==> src/rtl/scan_if.sv <==
// scan_sequencer control/status bundle.
// Master drives scan controls, slave returns channel status.
interface scan_if #(
  parameter int DWELL_W = 4
);
  logic               en;
  logic               dir;
  logic               load;
  logic [2:0]         load_val;
  logic [DWELL_W-1:0] dwell;
  logic [7:0]         skip_mask;
  logic [2:0]         sel;
  logic               step;
  logic               wrap;
  logic               busy;

  modport master (
    output en, dir, load, load_val,
    output dwell, skip_mask,
    input  sel, step, wrap, busy
  );

  modport slave (
    input  en, dir, load, load_val,
    input  dwell, skip_mask,
    output sel, step, wrap, busy
  );
endinterface

==> src/rtl/scan_sequencer.sv <==
// Channel-index scanner feeding a 3-to-8 decoder.
// Dwell, direction, skip mask and load control.
module scan_sequencer #(
  parameter int DWELL_W = 4
) (
  input logic  clk,
  input logic  rst,
  scan_if.slave bus
);
  typedef enum logic {IDLE, RUN} state_t;

  state_t             state_q;
  logic [DWELL_W-1:0] cnt_q;
  logic [2:0]         sel_q;
  logic               step_q;
  logic               wrap_q;
  logic               busy_q;

  logic [2:0] sel_d;
  logic       found_d;
  logic       wrap_d;

  // Pick the nearest unmasked channel in the scan direction.
  always_comb begin
    logic [2:0] ofs;
    logic [2:0] cand;
    sel_d   = sel_q;
    found_d = 1'b0;
    ofs     = '0;
    cand    = '0;
    for (int k = 1; k < 8; k++) begin
      ofs  = k[2:0];
      cand = bus.dir ? sel_q - ofs : sel_q + ofs;
      if (!found_d && !bus.skip_mask[cand]) begin
        found_d = 1'b1;
        sel_d   = cand;
      end
    end
    wrap_d = bus.dir ? (sel_d > sel_q)
                     : (sel_d < sel_q);
  end

  // FSM, dwell counter and registered outputs.
  always_ff @(posedge clk) begin
    if (rst) begin
      state_q <= IDLE;
      cnt_q   <= '0;
      sel_q   <= '0;
      step_q  <= 1'b0;
      wrap_q  <= 1'b0;
      busy_q  <= 1'b0;
    end else if (bus.load) begin
      sel_q  <= bus.load_val;
      cnt_q  <= '0;
      step_q <= 1'b1;
      wrap_q <= 1'b0;
    end else begin
      step_q <= 1'b0;
      wrap_q <= 1'b0;
      unique case (state_q)
        IDLE: begin
          cnt_q <= '0;
          if (bus.en) begin
            state_q <= RUN;
            busy_q  <= 1'b1;
          end
        end
        RUN: begin
          if (!bus.en) begin
            state_q <= IDLE;
            busy_q  <= 1'b0;
            cnt_q   <= '0;
          end else if (cnt_q >= bus.dwell) begin
            cnt_q <= '0;
            if (found_d) begin
              sel_q  <= sel_d;
              step_q <= 1'b1;
              wrap_q <= wrap_d;
            end
          end else begin
            cnt_q <= cnt_q + 1'b1;
          end
        end
        default: state_q <= IDLE;
      endcase
    end
  end

  assign bus.sel  = sel_q;
  assign bus.step = step_q;
  assign bus.wrap = wrap_q;
  assign bus.busy = busy_q;
endmodule
==> src/flat_wrapper.sv <==
// flat-port wrapper written by rule: the top's interface ports become plain ports
module scan_sequencer_flat 
#(
  parameter int DWELL_W = 4
)
  (clk, rst, bus_en, bus_dir, bus_load, bus_load_val, bus_dwell, bus_skip_mask, bus_sel, bus_step, bus_wrap, bus_busy);
  scan_if #(.DWELL_W(DWELL_W)) bus_i ();
  input logic clk;
  input logic rst;
  input wire logic [$bits(bus_i.en)-1:0] bus_en;
  input wire logic [$bits(bus_i.dir)-1:0] bus_dir;
  input wire logic [$bits(bus_i.load)-1:0] bus_load;
  input wire logic [$bits(bus_i.load_val)-1:0] bus_load_val;
  input wire logic [$bits(bus_i.dwell)-1:0] bus_dwell;
  input wire logic [$bits(bus_i.skip_mask)-1:0] bus_skip_mask;
  output wire logic [$bits(bus_i.sel)-1:0] bus_sel;
  output wire logic [$bits(bus_i.step)-1:0] bus_step;
  output wire logic [$bits(bus_i.wrap)-1:0] bus_wrap;
  output wire logic [$bits(bus_i.busy)-1:0] bus_busy;
  assign bus_i.en = bus_en;
  assign bus_i.dir = bus_dir;
  assign bus_i.load = bus_load;
  assign bus_i.load_val = bus_load_val;
  assign bus_i.dwell = bus_dwell;
  assign bus_i.skip_mask = bus_skip_mask;
  assign bus_sel = bus_i.sel;
  assign bus_step = bus_i.step;
  assign bus_wrap = bus_i.wrap;
  assign bus_busy = bus_i.busy;
  scan_sequencer #(.DWELL_W(DWELL_W)) u_core (.clk(clk), .rst(rst), .bus(bus_i));
endmodule
==> config.mk <==
export PLATFORM = asap7
export DESIGN_NAME = scan_sequencer_flat
export DESIGN_NICKNAME = d
export VERILOG_FILES = /design/src/rtl/scan_if.sv /design/src/rtl/scan_sequencer.sv /design/src/flat_wrapper.sv
export SDC_FILE = /design/constraint.sdc
export NUM_CORES = 1
export LEC_CHECK = 0
export ABC_CLOCK_PERIOD_IN_PS = 470
export BUFFER_PORTS_ARGS = -buffer_cell BUFx3_ASAP7_75t_R
export CAP_MARGIN = 10
export CORE_MARGIN = 1
export CORE_UTILIZATION = 30
export CORNER = BC
export CTS_CLUSTER_SIZE = 14
export DETAILED_ROUTE_END_ITERATION = 6
export GPL_TIMING_DRIVEN = 0
export HOLD_SLACK_MARGIN = 15.0
export PLACE_DENSITY = 0.54
export SLEW_MARGIN = 0
export SYNTH_ARGS = -nofsm -noshare
export SYNTH_HDL_FRONTEND = slang
export SYNTH_SLANG_ARGS = --single-unit
==> constraint.sdc <==
# times in ps, capacitances in fF
create_clock -name clk -period 470 [get_ports clk]
set_input_delay 94 -clock clk [delete_from_list [all_inputs] [get_ports clk]]
set_output_delay 94 -clock clk [all_outputs]
set_load 1 [all_outputs]
==> results.sh, run 1 <==
export IMPL_status="finished, final reports clean"
export IMPL_grt_start_max_net_pins=12
export IMPL_drc=0
export IMPL_seqCellArea_um2=3.21
export IMPL_synthCells=208
export IMPL_tightest_slew_ps=53.6
export IMPL_clock_skew_final_ps=1.71
export IMPL_synth_nets=230
export IMPL_wl_m4_um=32
export IMPL_crit_arrival_ps=450
export IMPL_peakVddDrop_uv=1290
export IMPL_core_region_area_um2=79.9
export IMPL_syn_to_final_growth_pct=17.7
export IMPL_hold_ws_ps=48.2
export IMPL_cts_buffers=3
export IMPL_synthFlopType="DFFHQNx1"
export IMPL_viasPerCell=6.85
export IMPL_cts_htree_levels=1
export IMPL_die_area_um2=121
export IMPL_seq_area_frac_synth=0.132
export IMPL_powerDensity_mw_per_mm2=6860
export IMPL_clock_fmax_ghz=2.37
export IMPL_fin_nets=259
export IMPL_gr_total_overflow=0
export IMPL_startpoint_type="input port"
export IMPL_hpwl_um=452
export IMPL_netlist_area_um2=24.4
export IMPL_drive_above_1_share=0.466
export IMPL_setup_viol=0
export IMPL_io_pins=26
export IMPL_ctsResizeCount=0
export IMPL_crit_chain="BUFx3 -> FAx1 -> BUFx2 -> NAND2x1 -> OA211x2 -> OR3x1 -> AO22x1 -> OR5x1 -> OA211x2 -> AO21x1 -> AO22x1 -> AND3x1 -> OA211x2"
export IMPL_period_share=0.897
export IMPL_n_antenna_cell=0
export IMPL_root_buffer="BUFx2"
export IMPL_worstPathRequired_ps=498
export IMPL_synth_cell_types=39
export IMPL_die_h_um=11.0
export IMPL_finalHoldViolCount=0
export IMPL_multi_input_area_um2=19.7
export IMPL_first_global_vias=1917
export IMPL_leakage_nw=17.8
export IMPL_fin_crit_ps=422
export IMPL_drt_first_pass_iters=4
export IMPL_timing_slew_headroom=0.832
export IMPL_die_w_um=11.0
export IMPL_nFillCells=418
export IMPL_avgSynthCellArea_um2=0.117
export IMPL_routedWlPerCell_um=1.82
export IMPL_grt_pass1_wl_um=881
export IMPL_drt_total_wl_um=549
export IMPL_report_final_slew_viol_count=0
export IMPL_cts_setup_buffers=0
export IMPL_cpMaxStageDelayCell="FAx1"
export IMPL_ctsLongestPathBuffers=2
export IMPL_m2_length_um=223
export IMPL_critPathCaptureType="flop"
export IMPL_cts_hold_fix_buffers=0
export IMPL_cts_reportedPaths_clkPinSlew_ps=15
export IMPL_synth_warnings=1
export IMPL_drtIter0Drc=31
export IMPL_holdCritPathClass="reg2reg"
export IMPL_finalSetupTns_ps=0
export IMPL_rsz0062_at_grt="false"
export IMPL_io_buffer_count=24
export IMPL_worstPathMaxFanout=10
export IMPL_drv_cap=0
export IMPL_dr_wl_m3_um=282
export IMPL_place_ws_ps=11.6
export IMPL_clk_latency_ps=30
export IMPL_place_congestion=0.521
export IMPL_setup_slack_ps=48.3
export IMPL_start_util=0.305
export IMPL_synth_seq_cells=11
export IMPL_cp_common_cell="OA211x2"
export IMPL_vias=2069
export IMPL_max_stage_delay_ps=49
export IMPL_async_flop_share=0
export IMPL_crit_type="in2reg"
export IMPL_cts_tree="done"
export IMPL_track_usage=0.0546
export IMPL_antenna_left=0
export IMPL_core_rowCount=33
export IMPL_cts_sinks=11
power breakdown:
| group | leakage (nW) | switching, W | internal [W] |
|---|---|---|---|
| registers | 1.79 | 0.00000101 | 0.0000366 |
| logic | 15.8 | 0.0000723 | 0.0000635 |
| clock network | 0.174 | 0.0000122 | 0.0000113 |
registers in the layout (all words and copies together) (netlist names):
| name | count |
|---|---|
| u_core.bus.wrap | 1 |
| u_core.cnt_q | 4 |
| u_core.state_q | 1 |
| u_core.bus.busy | 1 |
| u_core.bus.sel | 3 |
| u_core.bus.step | 1 |
layout make-up:
class,count,area share
buffer,7,0.0203
clock buffer,4,0.0102
inverter,20,0.0315
multi-input combinational,170,0.686
sequential,11,0.112
tap,66,0.0671
timing repair buffer,24,0.0732
metrics by stage:
stage	area (um^2)	power (W)	utilization	cells
6_report	28.7	0.000197	0.359	302
5_1_grt	28.7	0.000204	0.359	302
4_1_cts	28.7	0.000197	0.359	302
3_5_place_dp	28.4	0.000174	0.356	298
3_3_place_gp	28.4	0.000174	0.356	298
2_1_floorplan	24.4	0.000154	-	208
cell families (layout without fill, tap and decap cells):
family	after synthesis	in the layout	synth area share
AND/OR/NAND/NOR	84	84	0.328
AO/OA/AOI/OAI	72	72	0.388
buffers and inverters	27	55	0.0610
flip-flops	11	11	0.132
XOR/XNOR	9	9	0.0592
adder cells (fa/ha/maj)	5	5	0.0329
layout by cell type (no fill, tap or decap), drive strengths merged, types with 6 or more instances in the layout:
master / synthesis / routed
BUF: 7 / 35
AO21: 9 / 9
DFFHQN: 11 / 11
OA211: 22 / 22
AND3: 8 / 8
INV: 20 / 20
OA21: 8 / 8
NAND2: 20 / 20
OR3: 18 / 18
AND2: 14 / 14
AO22: 6 / 6
path summary, 6_finish.rpt:
kind,endpoint,from,cells after the start,slack [ps]
setup / recovery,u_core.bus.wrap,bus_dir,13,48
hold reg to reg,u_core.cnt_q[2],u_core.cnt_q[2],2,48
hold / removal,u_core.cnt_q[2],u_core.cnt_q[2],2,48
setup reg to reg,u_core.bus.wrap,u_core.bus.sel[0],14,53
synth_stat cells (all sizes together) (3+ instances only):
cell type,count,area share
INV,20,0.037
NOR2,5,0.018
AND2,14,0.050
AO211,4,0.038
OA21,8,0.033
AND3,8,0.029
MAJ,3,0.016
AO21,9,0.032
OAI21,5,0.024
NOR3,5,0.033
BUF,7,0.024
AO221,4,0.024
AO22,6,0.033
XOR2,5,0.033
OA211,22,0.11
OR2,5,0.018
AOI22,3,0.018
NAND2,20,0.072
OR3,18,0.066
DFFHQN,11,0.13
XNOR2,4,0.026
metal layers:
metal  up-vias  global-route usage  part of all wire
M7           -                   0                 0
M3          82               0.118              0.51
M5           0             0.00721             0.018
M2        1140               0.121              0.41
M1         833                   -                 -
M4          14              0.0149             0.058
M6           0                   0                 0
critical path: cells and delay by family:
| family | cells | cell delay, ps |
|---|---|---|
| AND/OR/NAND/NOR | 4 | 96 |
| AO/OA/AOI/OAI | 6 | 158 |
| adder cells (fa/ha/maj) | 1 | 49 |
| buffers and inverters | 2 | 50 |
(Power assumes the default switching activity.)
==> run 2, diff against run 1 <==
--- a/config.mk
+++ b/config.mk
@@ -8,6 +8,8 @@
 export ABC_CLOCK_PERIOD_IN_PS = 470
 export BUFFER_PORTS_ARGS = -buffer_cell BUFx3_ASAP7_75t_R
 export CAP_MARGIN = 10
+export CELL_PAD_IN_SITES_DETAIL_PLACEMENT = 2
+export CELL_PAD_IN_SITES_GLOBAL_PLACEMENT = 2
 export CORE_MARGIN = 1
 export CORE_UTILIZATION = 30
 export CORNER = BC
@@ -15,7 +17,7 @@
 export DETAILED_ROUTE_END_ITERATION = 6
 export GPL_TIMING_DRIVEN = 0
 export HOLD_SLACK_MARGIN = 15.0
-export PLACE_DENSITY = 0.54
+export PLACE_DENSITY = 0.74
 export SLEW_MARGIN = 0
 export SYNTH_ARGS = -nofsm -noshare
 export SYNTH_HDL_FRONTEND = slang
==> results.sh, run 2 (synthesis results as in run 1) <==
export IMPL_ctsResizeCount=0
export IMPL_root_buffer="BUFx2"
export IMPL_leakage_nw=17.8
export IMPL_worstPathMaxFanout=10
export IMPL_drv_cap=0
export IMPL_holdCritPathClass="reg2reg"
export IMPL_clock_skew_final_ps=2.01
export IMPL_largest_register_ff_count=4
export IMPL_drt_first_pass_iters=2
export IMPL_finalHoldViolCount=0
export IMPL_powerDensity_mw_per_mm2=6900
export IMPL_rr_worst_depth=14
export IMPL_cts_htree_levels=1
export IMPL_first_global_vias=1983
export IMPL_cp_common_cell="OA211x2"
export IMPL_die_h_um=11.0
export IMPL_worstPathRequired_ps=498
export IMPL_cts_setup_buffers=0
export IMPL_tightest_slew_ps=55.9
export IMPL_dr_wl_m3_um=317
export IMPL_place_congestion=0.525
export IMPL_wl_m4_um=32
export IMPL_hpwl_um=510
export IMPL_reg2reg_to="u_core.bus.wrap"
export IMPL_min_from="u_core.cnt_q[2]"
export IMPL_setup_viol=0
export IMPL_setup_slack_ps=43.2
export IMPL_crit_type="in2reg"
export IMPL_viasPerCell=6.99
export IMPL_syn_to_final_growth_pct=17.7
export IMPL_finalSetupTns_ps=0
export IMPL_clock_fmax_ghz=2.34
export IMPL_die_area_um2=121
export IMPL_drt_total_wl_um=618
export IMPL_grt_pass1_wl_um=983
export IMPL_place_ws_ps=6.61
export IMPL_cts_reportedPaths_clkPinSlew_ps=15
export IMPL_cpMaxStageDelayCell="FAx1"
export IMPL_worstHoldEndpoint="u_core.cnt_q[2]"
export IMPL_rsz0062_at_grt="false"
export IMPL_cts_tree="done"
export IMPL_status="finished, final reports clean"
export IMPL_mostFrequentLayoutCells="BUFx3 (24), OA211x2 (22), NAND2x1 (20)"
export IMPL_start_util=0.305
export IMPL_track_usage=0.0625
export IMPL_startpoint_type="input port"
export IMPL_vias=2112
export IMPL_cts_hold_fix_buffers=0
export IMPL_max_flop_register="u_core.cnt_q"
export IMPL_drc=0
export IMPL_ctsLongestPathBuffers=2
export IMPL_crit_chain="BUFx3 -> FAx1 -> BUFx2 -> NAND2x1 -> OA211x2 -> OR3x2 -> AO22x2 -> OR5x1 -> OA211x2 -> AO21x1 -> AO22x1 -> AND3x1 -> OA211x2"
export IMPL_antenna_left=0
export IMPL_gr_total_overflow=0
export IMPL_top_layer_used="M5"
export IMPL_core_rowCount=33
export IMPL_peakVddDrop_uv=1030
export IMPL_n_antenna_cell=0
export IMPL_m2_length_um=258
export IMPL_min_path_cells=2
export IMPL_timing_slew_headroom=0.825
export IMPL_clk_latency_ps=30
export IMPL_final_common_cell="BUFx3"
export IMPL_io_pins=26
export IMPL_r2r_start="u_core.bus.sel[0]"
export IMPL_cts_sinks=11
export IMPL_crit_arrival_ps=455
export IMPL_cts_buffers=3
export IMPL_fin_crit_ps=427
export IMPL_core_region_area_um2=79.9
export IMPL_io_buffer_count=24
export IMPL_drive_above_1_share=0.466
export IMPL_total_power_w=0.000198
export IMPL_die_w_um=11.0
export IMPL_ff2ff_setup_slack_ps=47
export IMPL_critPathCaptureType="flop"
export IMPL_fin_nets=259
export IMPL_max_stage_delay_ps=50
export IMPL_routedWlPerCell_um=2.05
export IMPL_drtIter0Drc=21
export IMPL_period_share=0.908
export IMPL_grt_start_max_net_pins=12
export IMPL_report_final_slew_viol_count=0
## run 2: layout make-up
type	count	area [um^2]
multi-input combinational	170	19.7
tap	66	1.92
sequential	11	3.21
inverter	20	0.904
timing repair buffer	24	2.10
clock buffer	4	0.292
buffer	7	0.583
fill	501	51.2
## run 2: per-layer routing
layer | up-vias | GRT usage
M1 | 833 | -
M2 | 1190 | 0.138
M3 | 74 | 0.135
M4 | 15 | 0.0149
M5 | 0 | 0.0117
M6 | 0 | 0
M7 | - | 0
## run 2: critical path: cells and delay by family
family	cells	cell delay (ps)
AO/OA/AOI/OAI	6	156
adder cells (fa/ha/maj)	1	50
AND/OR/NAND/NOR	4	100
buffers and inverters	2	50
## run 2: how the worst max path moves through the flow
stage	startpoint	end	slack [ps]	cells past startpoint
floorplan	bus_dir	u_core.bus.wrap	51	12
global placement	bus_dir	u_core.bus.wrap	10	13
detailed placement	bus_dir	u_core.bus.wrap	7	13
CTS	bus_dir	u_core.bus.wrap	45	13
global route	u_core.bus.sel[1]	u_core.bus.wrap	34	13
finish	bus_dir	u_core.bus.wrap	43	13
## run 2: through the flow
| stage | util | cells | instance area, um^2 | hold WS, ps |
|---|---|---|---|---|
| floorplan | - | 208 | 24.4 | 46.3 |
| global placement | 0.356 | 298 | 28.4 | 47.5 |
| detailed placement | 0.356 | 298 | 28.4 | 48.4 |
| CTS | 0.359 | 302 | 28.7 | 48.5 |
| global route | 0.359 | 302 | 28.7 | 50.4 |
| finish | 0.359 | 302 | 28.7 | 48.3 |
## run 2: power by group
group | internal [W] | total [W] | leakage, nW | switching [W]
clock network | 0.0000113 | 0.0000234 | 0.174 | 0.0000121
logic | 0.0000635 | 0.000137 | 15.8 | 0.0000735
registers | 0.0000367 | 0.0000377 | 1.79 | 0.00000100
total | 0.000111 | 0.000198 | 17.8 | 0.0000866
==> run 3, diff against run 2 <==
--- a/config.mk
+++ b/config.mk
@@ -8,8 +8,8 @@
 export ABC_CLOCK_PERIOD_IN_PS = 470
 export BUFFER_PORTS_ARGS = -buffer_cell BUFx3_ASAP7_75t_R
 export CAP_MARGIN = 10
-export CELL_PAD_IN_SITES_DETAIL_PLACEMENT = 2
-export CELL_PAD_IN_SITES_GLOBAL_PLACEMENT = 2
+export CELL_PAD_IN_SITES_DETAIL_PLACEMENT = 0
+export CELL_PAD_IN_SITES_GLOBAL_PLACEMENT = 1
 export CORE_MARGIN = 1
 export CORE_UTILIZATION = 30
 export CORNER = BC
@@ -17,7 +17,7 @@
 export DETAILED_ROUTE_END_ITERATION = 6
 export GPL_TIMING_DRIVEN = 0
 export HOLD_SLACK_MARGIN = 15.0
-export PLACE_DENSITY = 0.74
+export PLACE_DENSITY = 0.64
 export SLEW_MARGIN = 0
 export SYNTH_ARGS = -nofsm -noshare
 export SYNTH_HDL_FRONTEND = slang
==> results.sh, run 3 (synthesis results as in run 1) <==
export IMPL_status="finished, final reports clean"
export IMPL_leakage_nw=17.8
export IMPL_drv_cap=0
export IMPL_die_area_um2=121
export IMPL_finalHoldViolCount=0
export IMPL_io_buffer_count=24
export IMPL_syn_to_final_growth_pct=17.7
export IMPL_cp_common_cell="OA211x2"
export IMPL_gr_total_overflow=0
export IMPL_crit_type="in2reg"
export IMPL_crit_arrival_ps=447
export IMPL_clock_fmax_ghz=2.35
export IMPL_routedWlPerCell_um=1.84
export IMPL_final_common_cell="BUFx3"
export IMPL_rr_worst_depth=13
export IMPL_fin_nets=259
export IMPL_clock_skew_final_ps=1.56
export IMPL_drive_above_1_share=0.466
export IMPL_worstHoldEndpoint="u_core.cnt_q[2]"
export IMPL_fin_crit_ps=425
export IMPL_crit_chain="BUFx3 -> FAx1 -> BUFx2 -> NAND2x1 -> OA211x2 -> OR3x1 -> AO22x1 -> OR5x1 -> OA211x2 -> AO21x1 -> AO22x1 -> AOI21x1 -> OA211x2"
export IMPL_cts_setup_buffers=0
export IMPL_track_usage=0.0558
export IMPL_ctsResizeCount=0
export IMPL_cts_buffers=3
export IMPL_start_util=0.305
export IMPL_place_congestion=0.524
export IMPL_cts_hold_fix_buffers=0
export IMPL_r2r_start="u_core.bus.sel[1]"
export IMPL_place_inst=298
export IMPL_mostFrequentLayoutCells="BUFx3 (24), OA211x2 (22), NAND2x1 (20)"
export IMPL_tightest_slew_ps=57.5
export IMPL_cts_reportedPaths_clkPinSlew_ps=15
export IMPL_rsz0062_at_grt="false"
export IMPL_critPathCaptureType="flop"
export IMPL_n_antenna_cell=0
export IMPL_max_stage_delay_ps=51
export IMPL_core_region_area_um2=79.9
export IMPL_largest_register_ff_count=4
export IMPL_vias=2032
export IMPL_grt_start_max_net_pins=12
export IMPL_cts_htree_levels=1
export IMPL_cts_tree="done"
export IMPL_drt_total_wl_um=555
export IMPL_die_h_um=11.0
export IMPL_startpoint_type="input port"
export IMPL_grt_pass1_wl_um=890
export IMPL_core_rowCount=33
export IMPL_io_pins=26
export IMPL_layoutNonFillerInstCount=302
export IMPL_root_buffer="BUFx2"
export IMPL_ff2ff_setup_slack_ps=50
export IMPL_ctsLongestPathBuffers=2
export IMPL_die_w_um=11.0
export IMPL_worstPathMaxFanout=10
export IMPL_timing_slew_headroom=0.820
export IMPL_period_share=0.904
export IMPL_reg2reg_to="u_core.bus.wrap"
export IMPL_holdCritPathClass="reg2reg"
export IMPL_cpMaxStageDelayCell="FAx1"
export IMPL_peakVddDrop_uv=1040
export IMPL_max_flop_register="u_core.cnt_q"
export IMPL_cts_sinks=11
export IMPL_min_from="u_core.cnt_q[2]"
export IMPL_antenna_left=0
export IMPL_setup_viol=0
export IMPL_viasPerCell=6.73
export IMPL_finalSetupTns_ps=0
export IMPL_clk_latency_ps=30
export IMPL_worstPathRequired_ps=492
export IMPL_drc=0
export IMPL_report_final_slew_viol_count=0
export IMPL_hpwl_um=459
export IMPL_powerDensity_mw_per_mm2=6840
export IMPL_first_global_vias=1884
export IMPL_drt_first_pass_iters=3
export IMPL_drtIter0Drc=22
export IMPL_min_path_cells=2
run 3: area by class of cell:
cell class / count / area, um^2
Clock buffer: 4 / 0.292
Sequential cell: 11 / 3.21
Multi-Input combinational cell: 170 / 19.7
Timing Repair Buffer: 24 / 2.10
Fill cell: 436 / 51.2
Buffer: 7 / 0.583
Inverter: 20 / 0.904
Tap cell: 66 / 1.92
run 3: worst max-delay path by stage:
stage / startpoint / to / slack, ps / depth (start not counted)
6_report: bus_dir / u_core.bus.wrap / 45 / 13
5_1_grt: bus_dir / u_core.bus.wrap / 34 / 13
2_1_floorplan: bus_dir / u_core.bus.wrap / 51 / 12
3_3_place_gp: bus_dir / u_core.bus.wrap / 11 / 13
4_1_cts: bus_dir / u_core.bus.wrap / 48 / 13
3_5_place_dp: bus_dir / u_core.bus.wrap / 11 / 13
run 3: per-stage QoR:
step | area, um^2 | total power, W | setup WS (ps) | hold WS, ps | utilization
after detailed placement | 28.4 | 0.000174 | 11.3 | 48.4 | 0.356
after floorplan | 24.4 | 0.000154 | 50.5 | 46.3 | -
after global placement | 28.4 | 0.000175 | 10.9 | 47.8 | 0.356
final | 28.7 | 0.000196 | 45.2 | 48.2 | 0.359
after CTS | 28.7 | 0.000196 | 47.9 | 48.2 | 0.359
after global routing | 28.7 | 0.000204 | 34.0 | 51.1 | 0.359
run 3: critical path: cells and delay by family:
family	cells	cell delay, ps
AO/OA/AOI/OAI	7	166
adder cells (fa/ha/maj)	1	51
buffers and inverters	2	50
AND/OR/NAND/NOR	3	81
run 3: layer usage:
metal,routed length [um],vias up,global-route usage
M4,38,15,0.0155
M2,222,1099,0.122
M5,11,0,0.00893
M1,-,833,-
M6,0,0,0
M7,0,-,0
M3,284,85,0.121
run 3: power by group:
group | leakage [nW] | internal (W) | switching, W
clock | 0.174 | 0.0000113 | 0.0000118
combinational | 15.8 | 0.0000635 | 0.0000721
sequential | 1.79 | 0.0000367 | 0.000000992
